## src/rtl/tdm_pkg.sv

```systemverilog
// ---------------------------------------------------------------------------
// tdm_pkg
// Shared definitions for the TDM demultiplexer slice.
//   state_t          : receiver state (HUNT = searching for frame marker,
//                      COLLECT = frame-locked, gathering slots)
//   TDM_N_SLOTS_DEF  : default number of data slots per frame
//   TDM_SLOT_W       : slot-counter width for the default slot count
//   frame_len()      : slots per frame including the optional parity slot
// Optional feature macro: TDM_PARITY_EN (adds one even-parity slot per frame).
// ---------------------------------------------------------------------------
package tdm_pkg;

    typedef enum logic {
        HUNT    = 1'b0,
        COLLECT = 1'b1
    } state_t;

    localparam int TDM_N_SLOTS_DEF = 8;

    // Counter must be able to hold N_SLOTS itself (parity slot index).
    localparam int TDM_SLOT_W = $clog2(TDM_N_SLOTS_DEF + 1);

    function automatic int frame_len(input int n_slots);
`ifdef TDM_PARITY_EN
        return n_slots + 1;
`else
        return n_slots;
`endif
    endfunction

endpackage

```

## src/rtl/tdm_demux8_if.sv

```systemverilog
// ---------------------------------------------------------------------------
// tdm_demux8_if
// Bundles the serial input and parallel output signals of tdm_demux8.
//   iEn       : slot strobe (iD/iSync only meaningful while high)
//   iD        : serial slot data
//   iSync     : frame marker, high on slot 0
//   oQ        : last complete frame, slot k on oQ[k]
//   oValid    : one-cycle pulse when oQ updates
//   oLock     : receiver frame-locked
//   oSlot     : index of the next expected slot
//   oSyncErr  : one-cycle pulse on a sync violation
//   oParErr   : one-cycle pulse on a parity mismatch (TDM_PARITY_EN only)
// Modports: master = stream source / frame consumer, slave = demultiplexer.
// Optional feature macro: TDM_PARITY_EN.
// ---------------------------------------------------------------------------
interface tdm_demux8_if #(
    parameter int N_SLOTS = tdm_pkg::TDM_N_SLOTS_DEF
);
    localparam int SLOT_W = $clog2(N_SLOTS + 1);

    logic               iEn;
    logic               iD;
    logic               iSync;
    logic [N_SLOTS-1:0] oQ;
    logic               oValid;
    logic               oLock;
    logic [SLOT_W-1:0]  oSlot;
    logic               oSyncErr;
`ifdef TDM_PARITY_EN
    logic               oParErr;
`endif

`ifdef TDM_PARITY_EN
    modport master (
        output iEn, iD, iSync,
        input  oQ, oValid, oLock, oSlot, oSyncErr, oParErr
    );

    modport slave (
        input  iEn, iD, iSync,
        output oQ, oValid, oLock, oSlot, oSyncErr, oParErr
    );
`else
    modport master (
        output iEn, iD, iSync,
        input  oQ, oValid, oLock, oSlot, oSyncErr
    );

    modport slave (
        input  iEn, iD, iSync,
        output oQ, oValid, oLock, oSlot, oSyncErr
    );
`endif

endinterface

```

## src/rtl/tdm_slot_ctr.sv

```systemverilog
// ---------------------------------------------------------------------------
// tdm_slot_ctr
// Enable-gated slot counter for the TDM receiver.
//   iClk   : clock, rising edge
//   iRst   : asynchronous active-high reset (counter -> 0)
//   iAdv   : advance one slot (wraps LAST -> 0)
//   iLoad1 : synchronous load to 1; used when a slot-0 sample starts a frame,
//            has priority over iAdv
//   oSlot  : current slot index (next slot to be sampled)
//   oWrap  : counter sits on the final slot, so the next advance wraps
// ---------------------------------------------------------------------------
module tdm_slot_ctr #(
    parameter int LAST = 7,
    parameter int W    = $clog2(LAST + 2)
) (
    input  logic         iClk,
    input  logic         iRst,
    input  logic         iAdv,
    input  logic         iLoad1,
    output logic [W-1:0] oSlot,
    output logic         oWrap
);

    logic [W-1:0] cnt_q;
    logic [W-1:0] cnt_d;

    // Level indication only: it must not depend on iAdv, because the
    // controller uses it to decide whether to advance.
    assign oWrap = (cnt_q == W'(LAST));
    assign oSlot = cnt_q;

    always_comb begin
        cnt_d = cnt_q;
        if (iLoad1) begin
            cnt_d = W'(1);
        end else if (iAdv) begin
            cnt_d = oWrap ? '0 : cnt_q + W'(1);
        end
    end

    always_ff @(posedge iClk or posedge iRst) begin
        if (iRst) begin
            cnt_q <= '0;
        end else begin
            cnt_q <= cnt_d;
        end
    end

endmodule

```

## src/rtl/tdm_demux8.sv

```systemverilog
// ---------------------------------------------------------------------------
// tdm_demux8
// Serial time-division demultiplexer. Slot k of each frame is collected into
// bit k of a shift register; the edge that samples the final slot publishes
// the frame on oQ with a one-cycle oValid pulse. Frame-lock is acquired on
// iSync and lost when slot 0 arrives without iSync. An iSync in the middle
// of a frame restarts the frame and flags oSyncErr.
// Ports:
//   iClk : clock, rising edge
//   iRst : asynchronous active-high reset
//   bus  : tdm_demux8_if.slave (iEn, iD, iSync in; oQ, oValid, oLock, oSlot,
//          oSyncErr, and oParErr with TDM_PARITY_EN, out)
// Optional feature macro: TDM_PARITY_EN -- each frame carries an extra slot
// (index N_SLOTS) with even parity over the data slots; a mismatch drops the
// frame and pulses oParErr instead of oValid.
// ---------------------------------------------------------------------------
module tdm_demux8
    import tdm_pkg::*;
#(
    parameter int N_SLOTS = TDM_N_SLOTS_DEF
) (
    input  logic          iClk,
    input  logic          iRst,
    tdm_demux8_if.slave   bus
);

    localparam int SLOT_W    = $clog2(N_SLOTS + 1);
    localparam int FRAME_LEN = frame_len(N_SLOTS);
    localparam int LAST      = FRAME_LEN - 1;

    state_t             state_q, state_d;
    logic [N_SLOTS-1:0] sh_q, sh_d;
    logic [N_SLOTS-1:0] q_q, q_d;
    logic               valid_q, valid_d;
    logic               sync_err_q, sync_err_d;
`ifdef TDM_PARITY_EN
    logic               par_err_q, par_err_d;
`endif

    logic [SLOT_W-1:0]  slot;
    logic               at_last;
    logic               ctr_adv;
    logic               ctr_load1;

    logic [N_SLOTS-1:0] sh_ins;    // shift register with iD placed at the current slot
    logic [N_SLOTS-1:0] sh_first;  // fresh frame holding only slot 0

    tdm_slot_ctr #(
        .LAST (LAST),
        .W    (SLOT_W)
    ) u_slot_ctr (
        .iClk   (iClk),
        .iRst   (iRst),
        .iAdv   (ctr_adv),
        .iLoad1 (ctr_load1),
        .oSlot  (slot),
        .oWrap  (at_last)
    );

    assign sh_first = {{(N_SLOTS-1){1'b0}}, bus.iD};

    // Decoded write into the slot position. The parity slot (index N_SLOTS)
    // matches no data bit and leaves the register untouched.
    always_comb begin
        sh_ins = sh_q;
        for (int k = 0; k < N_SLOTS; k++) begin
            if (slot == SLOT_W'(k)) begin
                sh_ins[k] = bus.iD;
            end
        end
    end

    always_comb begin
        state_d    = state_q;
        sh_d       = sh_q;
        q_d        = q_q;
        valid_d    = 1'b0;
        sync_err_d = 1'b0;
`ifdef TDM_PARITY_EN
        par_err_d  = 1'b0;
`endif
        ctr_adv    = 1'b0;
        ctr_load1  = 1'b0;

        case (state_q)
            HUNT: begin
                if (bus.iEn && bus.iSync) begin
                    sh_d      = sh_first;
                    ctr_load1 = 1'b1;
                    state_d   = COLLECT;
                end
            end

            COLLECT: begin
                if (bus.iEn) begin
                    if (bus.iSync) begin
                        // Marker always starts a new frame. Anywhere but slot 0
                        // (final slot included) the partial frame is dropped.
                        sh_d      = sh_first;
                        ctr_load1 = 1'b1;
                        if (slot != '0) begin
                            sync_err_d = 1'b1;
                        end
                    end else if (slot == '0) begin
                        // Slot 0 without its marker: lock is lost, bit dropped.
                        sync_err_d = 1'b1;
                        state_d    = HUNT;
                    end else if (at_last) begin
                        ctr_adv = 1'b1;
`ifdef TDM_PARITY_EN
                        if ((^sh_q) == bus.iD) begin
                            q_d     = sh_q;
                            valid_d = 1'b1;
                        end else begin
                            par_err_d = 1'b1;
                        end
`else
                        q_d     = sh_ins;
                        valid_d = 1'b1;
`endif
                    end else begin
                        sh_d    = sh_ins;
                        ctr_adv = 1'b1;
                    end
                end
            end

            default: begin
                state_d = HUNT;
            end
        endcase
    end

    always_ff @(posedge iClk or posedge iRst) begin
        if (iRst) begin
            state_q    <= HUNT;
            sh_q       <= '0;
            q_q        <= '0;
            valid_q    <= 1'b0;
            sync_err_q <= 1'b0;
`ifdef TDM_PARITY_EN
            par_err_q  <= 1'b0;
`endif
        end else begin
            state_q    <= state_d;
            sh_q       <= sh_d;
            q_q        <= q_d;
            valid_q    <= valid_d;
            sync_err_q <= sync_err_d;
`ifdef TDM_PARITY_EN
            par_err_q  <= par_err_d;
`endif
        end
    end

    assign bus.oQ       = q_q;
    assign bus.oValid   = valid_q;
    assign bus.oLock    = (state_q == COLLECT);
    assign bus.oSlot    = slot;
    assign bus.oSyncErr = sync_err_q;
`ifdef TDM_PARITY_EN
    assign bus.oParErr  = par_err_q;
`endif

endmodule

```

## src/flat_wrapper.sv

```systemverilog
// flat-port wrapper written by rule: the top's interface ports become plain ports
module tdm_demux8_flat import tdm_pkg::*;
#(
    parameter int N_SLOTS = TDM_N_SLOTS_DEF
)
  (iClk, iRst, bus_iEn, bus_iD, bus_iSync, bus_oQ, bus_oValid, bus_oLock, bus_oSlot, bus_oSyncErr);
  tdm_demux8_if #(.N_SLOTS(N_SLOTS)) bus_i ();
  input  logic iClk;
  input  logic iRst;
  input wire logic [$bits(bus_i.iEn)-1:0] bus_iEn;
  input wire logic [$bits(bus_i.iD)-1:0] bus_iD;
  input wire logic [$bits(bus_i.iSync)-1:0] bus_iSync;
  output wire logic [$bits(bus_i.oQ)-1:0] bus_oQ;
  output wire logic [$bits(bus_i.oValid)-1:0] bus_oValid;
  output wire logic [$bits(bus_i.oLock)-1:0] bus_oLock;
  output wire logic [$bits(bus_i.oSlot)-1:0] bus_oSlot;
  output wire logic [$bits(bus_i.oSyncErr)-1:0] bus_oSyncErr;
  assign bus_i.iEn = bus_iEn;
  assign bus_i.iD = bus_iD;
  assign bus_i.iSync = bus_iSync;
  assign bus_oQ = bus_i.oQ;
  assign bus_oValid = bus_i.oValid;
  assign bus_oLock = bus_i.oLock;
  assign bus_oSlot = bus_i.oSlot;
  assign bus_oSyncErr = bus_i.oSyncErr;
  tdm_demux8 #(.N_SLOTS(N_SLOTS)) u_core (.iClk(iClk), .iRst(iRst), .bus(bus_i));
endmodule
```

## config.mk

```make
export PLATFORM = ihp-sg13g2
export DESIGN_NAME = tdm_demux8_flat
export DESIGN_NICKNAME = d
export VERILOG_FILES = /design/src/rtl/tdm_pkg.sv /design/src/rtl/tdm_demux8_if.sv /design/src/rtl/tdm_slot_ctr.sv /design/src/rtl/tdm_demux8.sv /design/src/flat_wrapper.sv
export SDC_FILE = /design/constraint.sdc
export NUM_CORES = 1
export LEC_CHECK = 0
export ABC_AREA = 1
export BUFFER_PORTS_ARGS = -buffer_cell sg13g2_buf_4
export CAP_MARGIN = 30
export CORE_AREA = 22 22 105 108
export CTS_BUF_LIST = sg13g2_buf_4
export DETAILED_ROUTE_END_ITERATION = 8
export DIE_AREA = 0 0 127 130
export SKIP_LAST_GASP = 1
export SYNTH_ARGS = -nofsm -noshare
export SYNTH_HDL_FRONTEND = slang
export SYNTH_SLANG_ARGS = --single-unit
```

## constraint.sdc

```tcl
create_clock -name iClk -period 1.4 [get_ports iClk]
set_clock_uncertainty 0.1 [all_clocks]
set_input_delay 0.07 -clock iClk [delete_from_list [all_inputs] [get_ports iClk]]
set_output_delay 0.07 -clock iClk [all_outputs]
set_load 0.02 [all_outputs]
```

==> metrics.cfg, run 1 <==
[status]
status = completed

[clocking]
clk_pin_slew_ns = 0.05
h-tree-depth = 2
cts_buffers = 5
cts_buffer_depth = 2
cts-root-buf = buf_4
cts_tree = built
cts.sink_count = 23
clock_latency_ns = 0.19

[power]
leakage_nw = 278.5
worst_ir_drop_vdd_mv = 4.835
comb_power_share_pct = 33.4
power_frac_seq_pct = 54.8
p_sw_w = 0.0006594
p_clk_share_pct = 11.8
power_density_mw_per_mm2 = 869.9
switching_share_pct = 28.73
internal_power_w = 0.001635

[synthesis]
ys_ff_latch = 23
synth_area_leaders = dfrbpq_1, nand2_1, nand3_1, nand2b_1, nor2_1
synth_xor_area_share_pct = 0.6612
yosys.area_share.simple_pct = 39.59
synth_ff_type = dfrbpq_1
yosysSeqAreaShare_pct = 51.32
synth_area_mm2 = 0.002195
synth_top_area_share_pct = 51.32
post-synth-top-area-cell = dfrbpq_1
syn_nets = 160
yosysMostFrequentCell = nand2_1
syn_inst = 155
synth_mux_area_share_pct = 0
syn_avg_cell_area_um2 = 14.16
synth-compound-area-share_pct = 3.387
yosysUniqueCellTypes = 19
synth_comb_area_leader = simple AND/OR/NAND/NOR gates
ys_warn_count = 1
yosys-top-cells-count = nand2_1, dfrbpq_1, nand3_1, inv_1, nor2_1

[place]
port_buffers = 19
dp_cells = 179
place_area_mm2 = 0.002500
hpwlAfterDp_mm = 3.065
place_ws_ns = 0.2405
gp_congestion = 0.4721

[worst_setup_path]
critPathRequiredTime_ns = 1.37
timing.reg2reg.setup_slack_ns = 0.1
crit_type = flip-flop to flip-flop
start_kind = flip-flop
crit_path_max_incr_delay_ns = 0.37
cp-end-kind = flip-flop
critPathArrivalTime_ns = 1.28
r2r-start = u_core.u_slot_ctr.oSlot[1]
crit_slowest_cell = dlygate4sd3_1
cp_max_fo = 6
crit_chain = nor2_2 > nand2_2 > nor2_1 > inv_1 > a21oi_1 > dlygate4sd3_1
r2r_cells = 6
rr_endpoint = u_core.bus.oSyncErr

[finish]
nNetsFinal = 195
fin_cells = 189
fin_area_mm2 = 0.002638
regArea_mm2 = 0.001127
drive_gt1_share_pct = 19.05
antennaDiodeCount = 0
multi_input_area_um2 = 961.6
areaGrowthSynthToFinish_pct = 20.17
fillers = 432

[sta]
setup_slack_ns = 0.09790
hold-worst-slack_ns = 0.07922
hold_viol = 0
fmax_ghz = 0.7680
setup-violations-final = 0
rsz0062_at_grt = no
tns_ns = 0
period_needed_ns = 1.302
drv_fanout = 0
slew_headroom_pct = 91.38
worstMarginPinSlew_ns = 0.2161
period_share_pct = 93.01
final_max_slew_viol_count = 0

[floorplan]
die_height_um = 130
num_rows = 22
start_util_pct = 31.98
core_mm2 = 0.006866
die_area_mm2 = 0.01651
n_tap_cell = 0
io_pins = 20
die_w_um = 127

[detailed_routing]
wl_mm = 3.846
wl_metal4_um = 115
vias = 1041
route.metal3.wl_mm = 1.748
viasPerCell = 5.508
first_pass_iters = 4
drt-metal2-wl_mm = 1.982
ant_nets = 0
post_drt_wl_per_cell_um = 20.35
drc_errors = 0
drtIter0Drc = 42

[global_routing]
grt_pass1_vias = 1028
grt_usage_pct = 3.419
grt_start_max_net_pins = 9
overflow = 0
grt_pass1_wl_mm = 6.076
antenna_found_initial = 0

[run]
maxCapViolCount = 0

[min_path]
hp-class = input pin to flip-flop
hp-start = bus_iD
whs_path_depth = 3
holdPathEnd = u_core.sh_q[0]

power by group through the flow:
stage          combinational [W]  clock (W)  sequential [W]
2_1_floorplan           0.000432          0         0.00132
3_3_place_gp            0.000753          0         0.00126
3_5_place_dp            0.000755          0         0.00127
4_1_cts                 0.000770   0.000285         0.00126
5_1_grt                 0.000855   0.000313         0.00128
6_report                0.000767   0.000271         0.00126
state kept, by name, indices dropped and copies added (netlist names):
| signal | cells |
|---|---|
| u_core.bus.oSyncErr | 1 |
| u_core.bus.oValid | 1 |
| u_core.bus.oLock | 1 |
| u_core.u_slot_ctr.oSlot | 4 |
| u_core.sh_q | 8 |
| u_core.bus.oQ | 8 |
layout by cell type (no fill, tap or decap):
master and instances:
a21oi_1 4, buf_4 24, a22oi_1 1, nor3_2 1
nand2_2 7, nand2b_1 11, dlygate4sd3_1 3, dfrbpq_1 23
buf_1 9, nand4_1 1, inv_4 1, xnor2_1 1
nand3_1 15, nor2_1 11, nor2b_1 2, nor3_1 2
inv_1 14, o21ai_1 3, nor2_2 3, nand2_1 53
critical path: cells and delay by family (launching register included):
family | cells | cell delay, ns
buf+inv | 2 | 0.42
simple gates | 3 | 0.35
flops | 1 | 0.24
compound gates | 1 | 0.07
final cells by class:
cell class / instances / share of cell area (%)
Clock buffer: 5 / 2.751
Inverter: 14 / 3.095
Multi-Input combinational cell: 115 / 36.45
Timing Repair Buffer: 31 / 14.79
Sequential cell: 23 / 42.71
Clock inverter: 1 / 0.2063
cells by family after synthesis:
logic type,after synthesis
AO/OA/AOI/OAI,8
buffers and inverters,17
XOR/XNOR,1
flip-flops,23
AND/OR/NAND/NOR,106
stage by stage:
step	total power, W	util [%]
final	0.002295	38.42
after global routing	0.002443	38.42
after CTS	0.002313	38.27
after detailed placement	0.002026	36.42
after global placement	0.002015	36.42
after floorplan	0.001748	-
how the worst max path moves through the flow:
stage / from / endpoint / cells past startpoint
after global placement: u_core.u_slot_ctr.oSlot[1] / u_core.bus.oQ[3] / 7
after detailed placement: u_core.u_slot_ctr.oSlot[2] / u_core.bus.oQ[3] / 7
after global routing: u_core.u_slot_ctr.oSlot[1] / u_core.bus.oSyncErr / 6
final: u_core.u_slot_ctr.oSlot[1] / u_core.bus.oSyncErr / 6
after floorplan: u_core.u_slot_ctr.oSlot[2] / u_core.bus.oQ[1] / 6
after CTS: u_core.u_slot_ctr.oSlot[1] / u_core.bus.oSyncErr / 6
what timing repair did:
action | in CTS | in global routing
hold endpoints to repair | 2 | 0
setup endpoints to repair | 0 | 1
hold buffers | 3 | 0
setup buffers | 0 | 1
resized for setup | 0 | 1
metal layers:
metal	vias up	GRT usage, %	share of wire [%]
Metal1	568	-	-
Metal2	449	7.765	52
Metal3	24	5.937	45
Metal4	0	0.1664	3.0
Metal5	-	0	0
Power figures use the tool's default switching activity.
==> run 2: changes to the inputs <==
Settings changed: ABC_AREA 1 to 0, CAP_MARGIN 30 to not set, CORE_AREA 22 22 105 108 to 22 22 100 103, DIE_AREA 0 0 127 130 to 0 0 122 125.
==> metrics.cfg, run 2 <==
[clocking]
clock_latency_ns = 0.19  ; about the same
cts_tree = built
cts.sink_count = 22  ; -4.3%
h-tree-depth = 2  ; unchanged
cts-root-buf = buf_4
clk_pin_slew_ns = 0.04  ; about the same
cts_buffers = 5  ; unchanged
cts_buffer_depth = 2  ; unchanged
ctsResizeCount = 0  ; unchanged

[detailed_routing]
ant_nets = 0  ; unchanged
first_pass_iters = 4  ; unchanged
post_drt_wl_per_cell_um = 25.52  ; +25%
drtIter0Drc = 75  ; +79%
drc_errors = 0  ; unchanged
viasPerCell = 5.962  ; +8.2%
wl_mm = 3.369  ; -12%
vias = 787  ; -24%

[synthesis]
syn_inst = 99  ; -36%
ys_ff_latch = 22  ; -4.3%
yosysMostFrequentCell = dfrbpq_1
yosysUniqueCellTypes = 18  ; -1
synth_top_area_share_pct = 56.46  ; +5.1 points
synth_area_mm2 = 0.001909  ; -13%
syn_avg_cell_area_um2 = 19.28  ; +36%
syn_nets = 104  ; -35%
post-synth-top-area-cell = dfrbpq_1
synth_area_leaders = dfrbpq_1, mux2_1, nand2_1, a21o_1, nor2_1
yosys-top-cells-count = dfrbpq_1, mux2_1, nand2_1, nor2_1
ys_warn_count = 1  ; unchanged
yosysSeqAreaShare_pct = 56.46  ; +5.1 points
synth_ff_type = dfrbpq_1

[sta]
final_max_slew_viol_count = 0  ; unchanged
hold-worst-slack_ns = 0.1441  ; +0.06492 ns
drv_fanout = 0  ; unchanged
period_share_pct = 90.86  ; -2.2 points
setup-violations-final = 0  ; unchanged
period_needed_ns = 1.272  ; -0.03011 ns
rsz0062_at_grt = no
tns_ns = 0  ; unchanged
slew_headroom_pct = 88.34  ; -3.0 points
fmax_ghz = 0.7862  ; +2.4%
worstMarginPinSlew_ns = 0.2924  ; +0.07630 ns
hold_viol = 0  ; unchanged

[finish]
areaGrowthSynthToFinish_pct = 22.43
multi_input_area_um2 = 774.7  ; -19%
mostFrequentLayoutCells = buf_4, dfrbpq_1, mux2_1, nand2_1, nor2_1
drive_gt1_share_pct = 20.45  ; +1.4 points
antennaDiodeCount = 0  ; unchanged
layout_commonest_cell = buf_4
largest_reg_flops = 8
regArea_mm2 = 0.001078  ; -4.3%
fillers = 386  ; -11%
nNetsFinal = 137  ; -30%

[worst_setup_path]
cp_max_fo = 8  ; +2
crit_path_max_incr_delay_ns = 0.26  ; -0.11 ns
worstSetupStartpoint = u_core.u_slot_ctr.oSlot[2]
crit_type = flip-flop to flip-flop
start_kind = flip-flop
r2r-start = u_core.u_slot_ctr.oSlot[2]
critPathArrivalTime_ns = 1.24  ; -0.04 ns
cp-end-kind = flip-flop
crit_chain = nor2b_1 > nand2_1 > nor2_1 > buf_2 > mux2_1
r2r_cells = 5  ; -1
critPathRequiredTime_ns = 1.37  ; about the same
crit_slowest_cell = dfrbpq_1

[floorplan]
io_pins = 20  ; unchanged
core_mm2 = 0.006173  ; -10%
die_w_um = 122  ; -3.9%
die_area_mm2 = 0.01525  ; -7.6%
die_height_um = 125  ; -3.8%
num_rows = 21  ; -4.5%
n_tap_cell = 0  ; unchanged
start_util_pct = 30.92  ; -1.1 points

[global_routing]
overflow = 0  ; unchanged
grt_start_max_net_pins = 9  ; unchanged
grt_usage_pct = 3.291  ; -0.13 points
antenna_found_initial = 0  ; unchanged
grt_pass1_vias = 848  ; -18%
grt_pass1_wl_mm = 5.378  ; -11%

[place]
gp_congestion = 0.5019  ; +6.3%
hpwlAfterDp_mm = 2.554  ; -17%
port_buffers = 19  ; unchanged

[power]
power_density_mw_per_mm2 = 698.8  ; -20%
worst_ir_drop_vdd_mv = 2.929  ; -39%
leakage_nw = 253.7  ; -8.9%

[min_path]
hp-class = input pin to asynchronous set/reset pin

[status]
status = completed

[run]
maxCapViolCount = 0  ; unchanged

run 2: cell count changes after synthesis, sizes merged, moves of 2 or more:
cell,before,now
nand2b,11,0
nand3b,0,2
nand3,15,2
inv,14,5
o21ai,3,6
and2,0,2
a221oi,0,2
nor3,3,1
nor2,14,10
mux2,0,15
a21o,0,6
nand2,60,15
run 2: worst paths after layout:
| kind | slack [ns] | endpoint |
|---|---|---|
| setup / recovery | 0.13 | u_core.bus.oQ[4] |
| max in group asynchronous | 0.85 | u_core.sh_q[6] |
| hold reg to reg | 0.21 | u_core.bus.oQ[0] |
| min in group iClk | 0.21 | u_core.bus.oQ[0] |
| hold / removal | 0.14 | u_core.sh_q[2] |
| setup reg to reg | 0.13 | u_core.bus.oQ[4] |
run 2: cell type report:
cell class	count	share of cell area [%]
Clock buffer	5	3.106
Multi-Input combinational cell	70	33.15
Timing Repair Buffer	28	15.99
Sequential cell	22	46.12
Clock inverter	2	0.4658
Inverter	5	1.165
run 2: timing repair:
| item | in CTS | in global routing |
|---|---|---|
| endpoints found under the hold margin | 3 | 0 |
| hold buffers | 3 | 0 |
| setup buffers | 0 | 0 |
run 2: power breakdown:
part / switching, W / internal, W / total [W]
registers: 0.0000541 / 0.000954 / 0.00101
clock network: 0.000133 / 0.000136 / 0.000268
logic: 0.000187 / 0.000169 / 0.000356
total: 0.000374 / 0.00126 / 0.00163
run 2: cell families (layout without fill, tap and decap cells):
group / Yosys count / count (layout) / share of synthesized area, %
AO/OA/AOI/OAI: 17 / 17 / 9.791
XOR/XNOR: 1 / 1 / 0.7605
buffers and inverters: 7 / 40 / 2.947
flip-flops: 22 / 22 / 56.46
multiplexers: 15 / 15 / 14.26
AND/OR/NAND/NOR: 37 / 37 / 15.78
run 2: critical path, delay by kind of cell (launching register included):
kind	cells	cell delay, ns
buffers and inverters	1	0.17
flip-flops	1	0.26
multiplexers	1	0.18
AND/OR/NAND/NOR	3	0.44
run 2: metal layers:
layer | share of wire [%] | track usage [%] | routed length [um] | vias up
Metal5 | 0 | 0 | 0 | -
Metal2 | 51 | 8.096 | 1732 | 346
Metal4 | 2.8 | 0 | 94 | 0
Metal3 | 46 | 5.351 | 1542 | 17
Metal1 | - | - | - | 424
run 2: stage by stage:
step | util, % | cells | setup WS (ns) | instance area (um^2) | power, W
6_report | 37.86 | 132 | 0.1280 | 2337 | 0.001633
5_1_grt | 37.86 | 132 | 0.02107 | 2337 | 0.001708
4_1_cts | 37.86 | 132 | 0.1099 | 2337 | 0.001646
3_5_place_dp | 35.71 | 122 | 0.1373 | 2205 | 0.001371
3_3_place_gp | 35.71 | 122 | 0.1850 | 2205 | 0.001361
2_1_floorplan | - | 99 | 0.2669 | 1909 | 0.001230
